$ cat config.mk
export PLATFORM = asap7
export DESIGN_NAME = alu_iqueue
export DESIGN_NICKNAME = d
export VERILOG_FILES = /design/src/rtl/alu_iqueue.sv
export SDC_FILE = /design/constraint.sdc
export NUM_CORES = 2
export LEC_CHECK = 0
export ABC_AREA = 1
export ABC_CLOCK_PERIOD_IN_PS = 290
export BUFFER_PORTS_ARGS = -buffer_cell BUFx2_ASAP7_75t_R
export CAP_MARGIN = 20
export CORE_MARGIN = 1
export CORE_UTILIZATION = 58
export CORNER = BC
export CTS_BUF_LIST = BUFx8_ASAP7_75t_R
export DETAILED_ROUTE_END_ITERATION = 8
export PLACE_DENSITY = 0.87
export SYNTH_ARGS = -nofsm -noshare
export SYNTH_HDL_FRONTEND = slang
export SYNTH_SLANG_ARGS = --single-unit
$ cat constraint.sdc
# times in ps, capacitances in fF
create_clock -name clk -period 290 [get_ports clk]
set_input_delay 14.5 -clock clk [delete_from_list [all_inputs] [get_ports clk]]
set_output_delay 14.5 -clock clk [all_outputs]
set_load 0.5 [all_outputs]
$ cat src/rtl/alu_iqueue.sv
`default_nettype none
// ============================================================================
//  Module   : alu_iqueue
//  Purpose  : Age-ordered ALU issue queue. Each entry holds two source
//             operands that wait for wake broadcasts. Every cycle the oldest
//             entry whose sources are both ready is issued. Younger entries
//             then shift down one slot, so slot 0 always holds the oldest.
//  Ports    : clk     - single clock, rising edge
//             reset   - synchronous, active-low reset
//             wen     - enqueue enable from the issue stage
//             stall   - downstream stall; suppresses issue when high
//             write   - enqueue request (valid + entry)
//             read    - issued entry; read.entry.valid=1 marks an issue
//             full    - occupancy equals QLEN (registered count only)
//             wake    - WAKE_N broadcasts of {valid, pid} becoming ready
//             retire  - flush; empties the queue at the next edge
//  Revision : 1.0 - initial release
// ============================================================================

package alu_iqueue_pkg;
    localparam int C_ID_W  = 5;
    localparam int C_PID_W = 6;
    localparam int C_DST_W = 6;
    localparam int C_CTL_W = 8;
    localparam int C_XLEN  = 32;

    typedef struct packed {
        logic               valid;
        logic [C_ID_W-1:0]  id;
        logic [C_PID_W-1:0] pid;
        logic               forward_en;
    } src_t;

    typedef struct packed {
        logic               valid;
        logic [C_DST_W-1:0] dst;
        src_t               src1;
        src_t               src2;
        logic [C_CTL_W-1:0] ctl;
        logic [C_XLEN-1:0]  imm;
        logic [C_XLEN-1:0]  pc;
    } iq_entry_t;

    typedef struct packed {
        logic      valid;
        iq_entry_t entry;
    } write_req_t;

    typedef struct packed {
        iq_entry_t entry;
    } read_resp_t;

    typedef struct packed {
        logic               valid;
        logic [C_PID_W-1:0] pid;
    } wake_t;
endpackage

module alu_iqueue
    import alu_iqueue_pkg::*;
#(
    parameter int QLEN   = 8,
    parameter int WAKE_N = 4
) (
    input  logic                    clk,
    input  logic                    reset,
    input  logic                    wen,
    input  logic                    stall,
    input  write_req_t              write,
    output read_resp_t              read,
    output logic                    full,
    input  wake_t [WAKE_N-1:0]      wake,
    input  logic                    retire
);

    localparam int C_IDX_W = $clog2(QLEN);
    localparam int C_CNT_W = C_IDX_W + 1;

    typedef wake_t [WAKE_N-1:0] wake_vec_t;

    // ------------------------------------------------------------------
    // Wake matching: a source becomes ready when it is waiting on a
    // forwarded value and any broadcast port carries its pid. Sources
    // with forward_en=0 already arrive valid and are left untouched.
    // ------------------------------------------------------------------
    function automatic src_t wake_src(input src_t s, input wake_vec_t w);
        src_t r;
        r = s;
        for (int k = 0; k < WAKE_N; k++) begin
            if (s.forward_en && w[k].valid && (w[k].pid == s.pid)) begin
                r.valid = 1'b1;
            end
        end
        return r;
    endfunction

    function automatic iq_entry_t wake_entry(input iq_entry_t e, input wake_vec_t w);
        iq_entry_t r;
        r      = e;
        r.src1 = wake_src(e.src1, w);
        r.src2 = wake_src(e.src2, w);
        return r;
    endfunction

    // ------------------------------------------------------------------
    // State
    // ------------------------------------------------------------------
    iq_entry_t              entries_q [QLEN];
    iq_entry_t              entries_d [QLEN];
    logic [C_CNT_W-1:0]     count_q;
    logic [C_CNT_W-1:0]     count_d;

    // ------------------------------------------------------------------
    // Combinational helpers
    // ------------------------------------------------------------------
    iq_entry_t              w_woken   [QLEN];
    iq_entry_t              w_shifted [QLEN];
    iq_entry_t              w_wr_entry;
    logic [QLEN-1:0]        w_ready;
    logic                   w_any_ready;
    logic                   w_issue;
    logic                   w_wr_ok;
    logic [C_IDX_W-1:0]     w_sel;
    logic [C_CNT_W-1:0]     w_wr_pos;

    // Per-slot readiness and the post-wake copy of each stored entry.
    // Readiness uses the registered sources, so a wake seen this cycle
    // only makes the entry issuable from the next cycle on.
    for (genvar g = 0; g < QLEN; g++) begin : g_slot
        assign w_ready[g] = entries_q[g].valid
                          & entries_q[g].src1.valid
                          & entries_q[g].src2.valid;
        assign w_woken[g] = wake_entry(entries_q[g], wake);
    end

    // Oldest-first selection: scanning from the youngest slot down means
    // the last hit recorded is the lowest (oldest) ready slot.
    always_comb begin
        w_any_ready = 1'b0;
        w_sel       = '0;
        for (int i = QLEN - 1; i >= 0; i--) begin
            if (w_ready[i]) begin
                w_any_ready = 1'b1;
                w_sel       = C_IDX_W'(i);
            end
        end
    end

    // Reset gating keeps the output quiet while reset is held, even on
    // the very first cycle before the clearing edge has been taken.
    assign w_issue = w_any_ready & ~stall & reset;

    // Full is taken from the registered count only; a same-cycle issue
    // does not open a slot for a write.
    assign full    = (count_q == C_CNT_W'(QLEN));
    assign w_wr_ok = wen & write.valid & ~full;

    // The new entry lands right after the youngest entry as it will look
    // after compaction, hence one slot lower when an issue happens too.
    assign w_wr_pos = w_issue ? (count_q - C_CNT_W'(1)) : count_q;

    // Incoming entries see the same wake broadcast before being stored.
    always_comb begin
        w_wr_entry       = wake_entry(write.entry, wake);
        w_wr_entry.valid = 1'b1;
    end

    // Issue output
    always_comb begin
        read = '0;
        if (w_issue) begin
            read.entry = entries_q[w_sel];
        end
    end

    // ------------------------------------------------------------------
    // Next state: compaction, enqueue, flush
    // ------------------------------------------------------------------
    always_comb begin
        // Slots at or above the issued one take their younger neighbour.
        // The top slot has no neighbour; QLEN is a power of two so the
        // modulo only keeps the index in range for that unused path.
        for (int i = 0; i < QLEN; i++) begin
            if (w_issue && (C_IDX_W'(i) >= w_sel)) begin
                if (i < QLEN - 1) begin
                    w_shifted[i] = w_woken[(i + 1) % QLEN];
                end else begin
                    w_shifted[i] = '0;
                end
            end else begin
                w_shifted[i] = w_woken[i];
            end
        end

        for (int i = 0; i < QLEN; i++) begin
            entries_d[i] = w_shifted[i];
            if (w_wr_ok && (C_CNT_W'(i) == w_wr_pos)) begin
                entries_d[i] = w_wr_entry;
            end
        end

        count_d = count_q + C_CNT_W'(w_wr_ok) - C_CNT_W'(w_issue);

        // Flush overrides any enqueue or dequeue in the same cycle.
        if (retire) begin
            for (int i = 0; i < QLEN; i++) begin
                entries_d[i] = '0;
            end
            count_d = '0;
        end
    end

    always_ff @(posedge clk) begin
        if (!reset) begin
            count_q <= '0;
            for (int i = 0; i < QLEN; i++) begin
                entries_q[i] <= '0;
            end
        end else begin
            count_q   <= count_d;
            entries_q <= entries_d;
        end
    end

endmodule
`default_nettype wire

==> impl_metrics.ini <==
[sta]
drv_slew = 0
setup_viol = 916
hold_viol_final = 0
period_needed_ps = 396
finClkSkew_ps = 6.34
post-route-period-util_pct = 137
finalWorstSetupSlack_ps = -106
rsz0062_at_grt = yes
max_freq_mhz = 2520
slew_headroom_pct = 6.93
worstMarginPinSlew_ps = 298

[route]
firstDrtPassIters = 6
ant_nets = 0
via_count = 85100
drc = 0
viasPerCell = 8.36
wl_per_cell_um = 2.99
drt-total-wl_um = 30400
dr.first_iter.drc_count = 1622

[synthesis]
ys_warn_count = 1
syn_nets = 9160
synth_top_area_share_pct = 23.6
synth.distinct_cells = 33
ys_seq_area_share_pct = 23.6
ys_seq_elements = 844
synth_area_per_cell_um2 = 0.115
synthCells = 9020
netlist_area_um2 = 1040
synth_area_leader_cell = DFFHQNx1
ys_top_cells_by_area = DFFHQNx1 24%, NOR2x1 14%, OAI21x1 9.7%, AOI21x1 9.6%, NAND2x1 8.9%

[clocking]
clock_latency_ps = 81
cts.sinks = 844
cts_made_buffers = 102
h-tree-depth = 3
clk_pin_slew_ps = 12
cts.path.max_buffers = 3
cts_tree = done
cts_root_buf = BUFx8

[place]
place_congestion = 0.645
dpl-instance-area_um2 = 1080
port_buffers = 243
place_hpwl_um = 20900

[finish]
finalInstanceArea_um2 = 1160
final_util_pct = 65.2
final_cell_mix = 1626 x NOR2x1, 1027 x NAND2x1, 1003 x INVx1
drive_gt1_share_pct = 21.6
fin_nets = 9855
layout_commonest_cell = NOR2x1
antenna_cells = 0
area_delta_synth_final_pct = 11.6

[die]
start_util_pct = 58.4
die_y_um = 44.4
rows = 156
dieArea_um2 = 1970
core_area_um2 = 1780
die_width_um = 44.4
ios = 245

[grt]
use_m2_pct = 39.4
grt_pass1_vias = 76800
grt_first_pass_wirelength_um = 44200
grtUsagem3_pct = 37.1
grt_overflow_total = 0
top_usage_layer = M2
track_usage_pct = 17.9
grt_max_degree = 88
gr-usage-m4_pct = 5.54

[setup_path]
slowest_delay_ps = 43
worst_ep_required_time_ps = 276
rr_worst_depth = 11
rr_endpoint = entries_q[473]
crit_arrival_ps = 382
cpLargestDelayFamily = compound AO/OA/AOI/OAI gates
r2r_slack_ps = -53
setup.worst_path.start_class = flop
crit_type = flop to output port
r2r-start = entries_q[504]
critPathCaptureType = output port
crit_path_cell_trace = BUFx3 -> NOR3x2 -> BUFx3 -> OAI21x1 -> AOI21x1 -> OAI21x1 -> AOI21x1 -> BUFx2
critPathMaxFanout = 53
crit_slowest_cell = OAI21x1
critPathBufInv = 3

[min_path]
hold_start = write[63]
hold_path.class = primary input to flop
min_to = entries_q[273]
hold_path_depth = 7

[pwr]
ir_worst_vdd_mv = 5.49
leakagePower_nw = 799
powerDensity_nw_per_um2 = 8110
p_total_mw = 9.42

[status]
failed_checks = setup timing
outcome = complete, but fails checks

[flow_run]
cap_violations = 0
-- stage by stage --
| step | setup TNS [ps] | hold WS [ps] | instances | worst slack, ps |
|---|---|---|---|---|
| 6_report | -24375 | 8.09 | 10200 | -106 |
| 5_1_grt | -29436 | 3.44 | 10200 | -100 |
| 4_1_cts | -12429 | 0.0415 | 10200 | -78.3 |
| 3_5_place_dp | -1587 | 38.1 | 9453 | -12.2 |
| 3_3_place_gp | -637 | 37.9 | 9453 | -8.73 |
| 2_1_floorplan | -299 | 17.4 | 9020 | -5.38 |
-- cells by family after synthesis --
| family | after synthesis | synth area share (%) |
|---|---|---|
| and+or+nand+nor | 3504 | 32.8 |
| AOI/OAI and AO/OA | 2522 | 28.0 |
| buffers and inverters | 1781 | 9.85 |
| DFF | 844 | 23.6 |
| xor gates and xnor gates | 368 | 5.67 |
| adders and majority gates | 1 | 0.0196 |
-- layout make-up --
cell class | instances | area (um2)
clock buffers | 127 | 22.2
clock inverters | 48 | 2.57
fillers | 7581 | 620
inverters | 976 | 43.0
multi-input cells | 6395 | 695
flip-flops and latches | 844 | 246
well taps | 391 | 11.4
repair buffers | 1396 | 141
-- power breakdown --
group	internal [mW]	switching, mW	total (mW)
Clock	2.01	1.76	3.77
Combinational	0.516	0.686	1.20
Sequential	4.43	0.0154	4.44
-- tightest hold or removal path: cells and delay by family --
family        cells  cell delay (ps)
simple gates      2               18
buf+inv           5               66
-- synth_stat cells, drive strengths merged --
| library cell | n |
|---|---|
| OAI22 | 9 |
| BUF | 805 |
| INV | 976 |
| AOI21 | 854 |
| OAI21 | 868 |
| FA | 1 |
| OR2 | 2 |
| AO21 | 527 |
| AND3 | 130 |
| OA22 | 1 |
| XOR2 | 278 |
| AOI22 | 13 |
| OR4 | 21 |
| OA211 | 2 |
| AND4 | 61 |
| XNOR2 | 90 |
| AO22 | 24 |
| OA21 | 14 |
| NOR3 | 224 |
| NAND3 | 227 |
| OR5 | 7 |
| NAND2 | 1061 |
| NOR2 | 1644 |
| AND2 | 125 |
| AOI211 | 210 |
| OR3 | 2 |
| DFFHQN | 844 |
-- worst max path at each step --
stage | start | endpoint | slack [ps] | depth (start not counted)
finish | entries_q[832] | read[56] | -106 | 8
global route | entries_q[832] | read[56] | -100 | 8
CTS | entries_q[294] | read[70] | -78 | 15
detailed placement | entries_q[839] | entries_q[656] | -12 | 13
global placement | entries_q[839] | entries_q[656] | -9 | 13
floorplan | entries_q[839] | entries_q[162] | -5 | 15
-- repair_timing --
| item | 4_1_cts | 5_1_grt |
|---|---|---|
| pin swaps | 15 | 46 |
| resized for setup | 157 | 94 |
| setup buffers | 14 | 9 |
| hold buffers | 504 | 0 |
| setup endpoints to repair | 480 | 910 |
| hold endpoints to repair | 810 | 0 |
| gates cloned | 7 | 15 |
-- per-layer routing --
| metal | share of wire, % | wire (um) |
|---|---|---|
| M5 | 4.6 | 1410 |
| M4 | 18 | 5570 |
| M6 | 0.11 | 33 |
| M2 | 28 | 8530 |
| M7 | 0.076 | 23 |
| M3 | 49 | 14900 |
-- flip-flops by register name (all words and copies together), names as in the netlist --
register	count
entries_q	840
count_q	4
No activity file was read; power rests on OpenSTA's default activity.
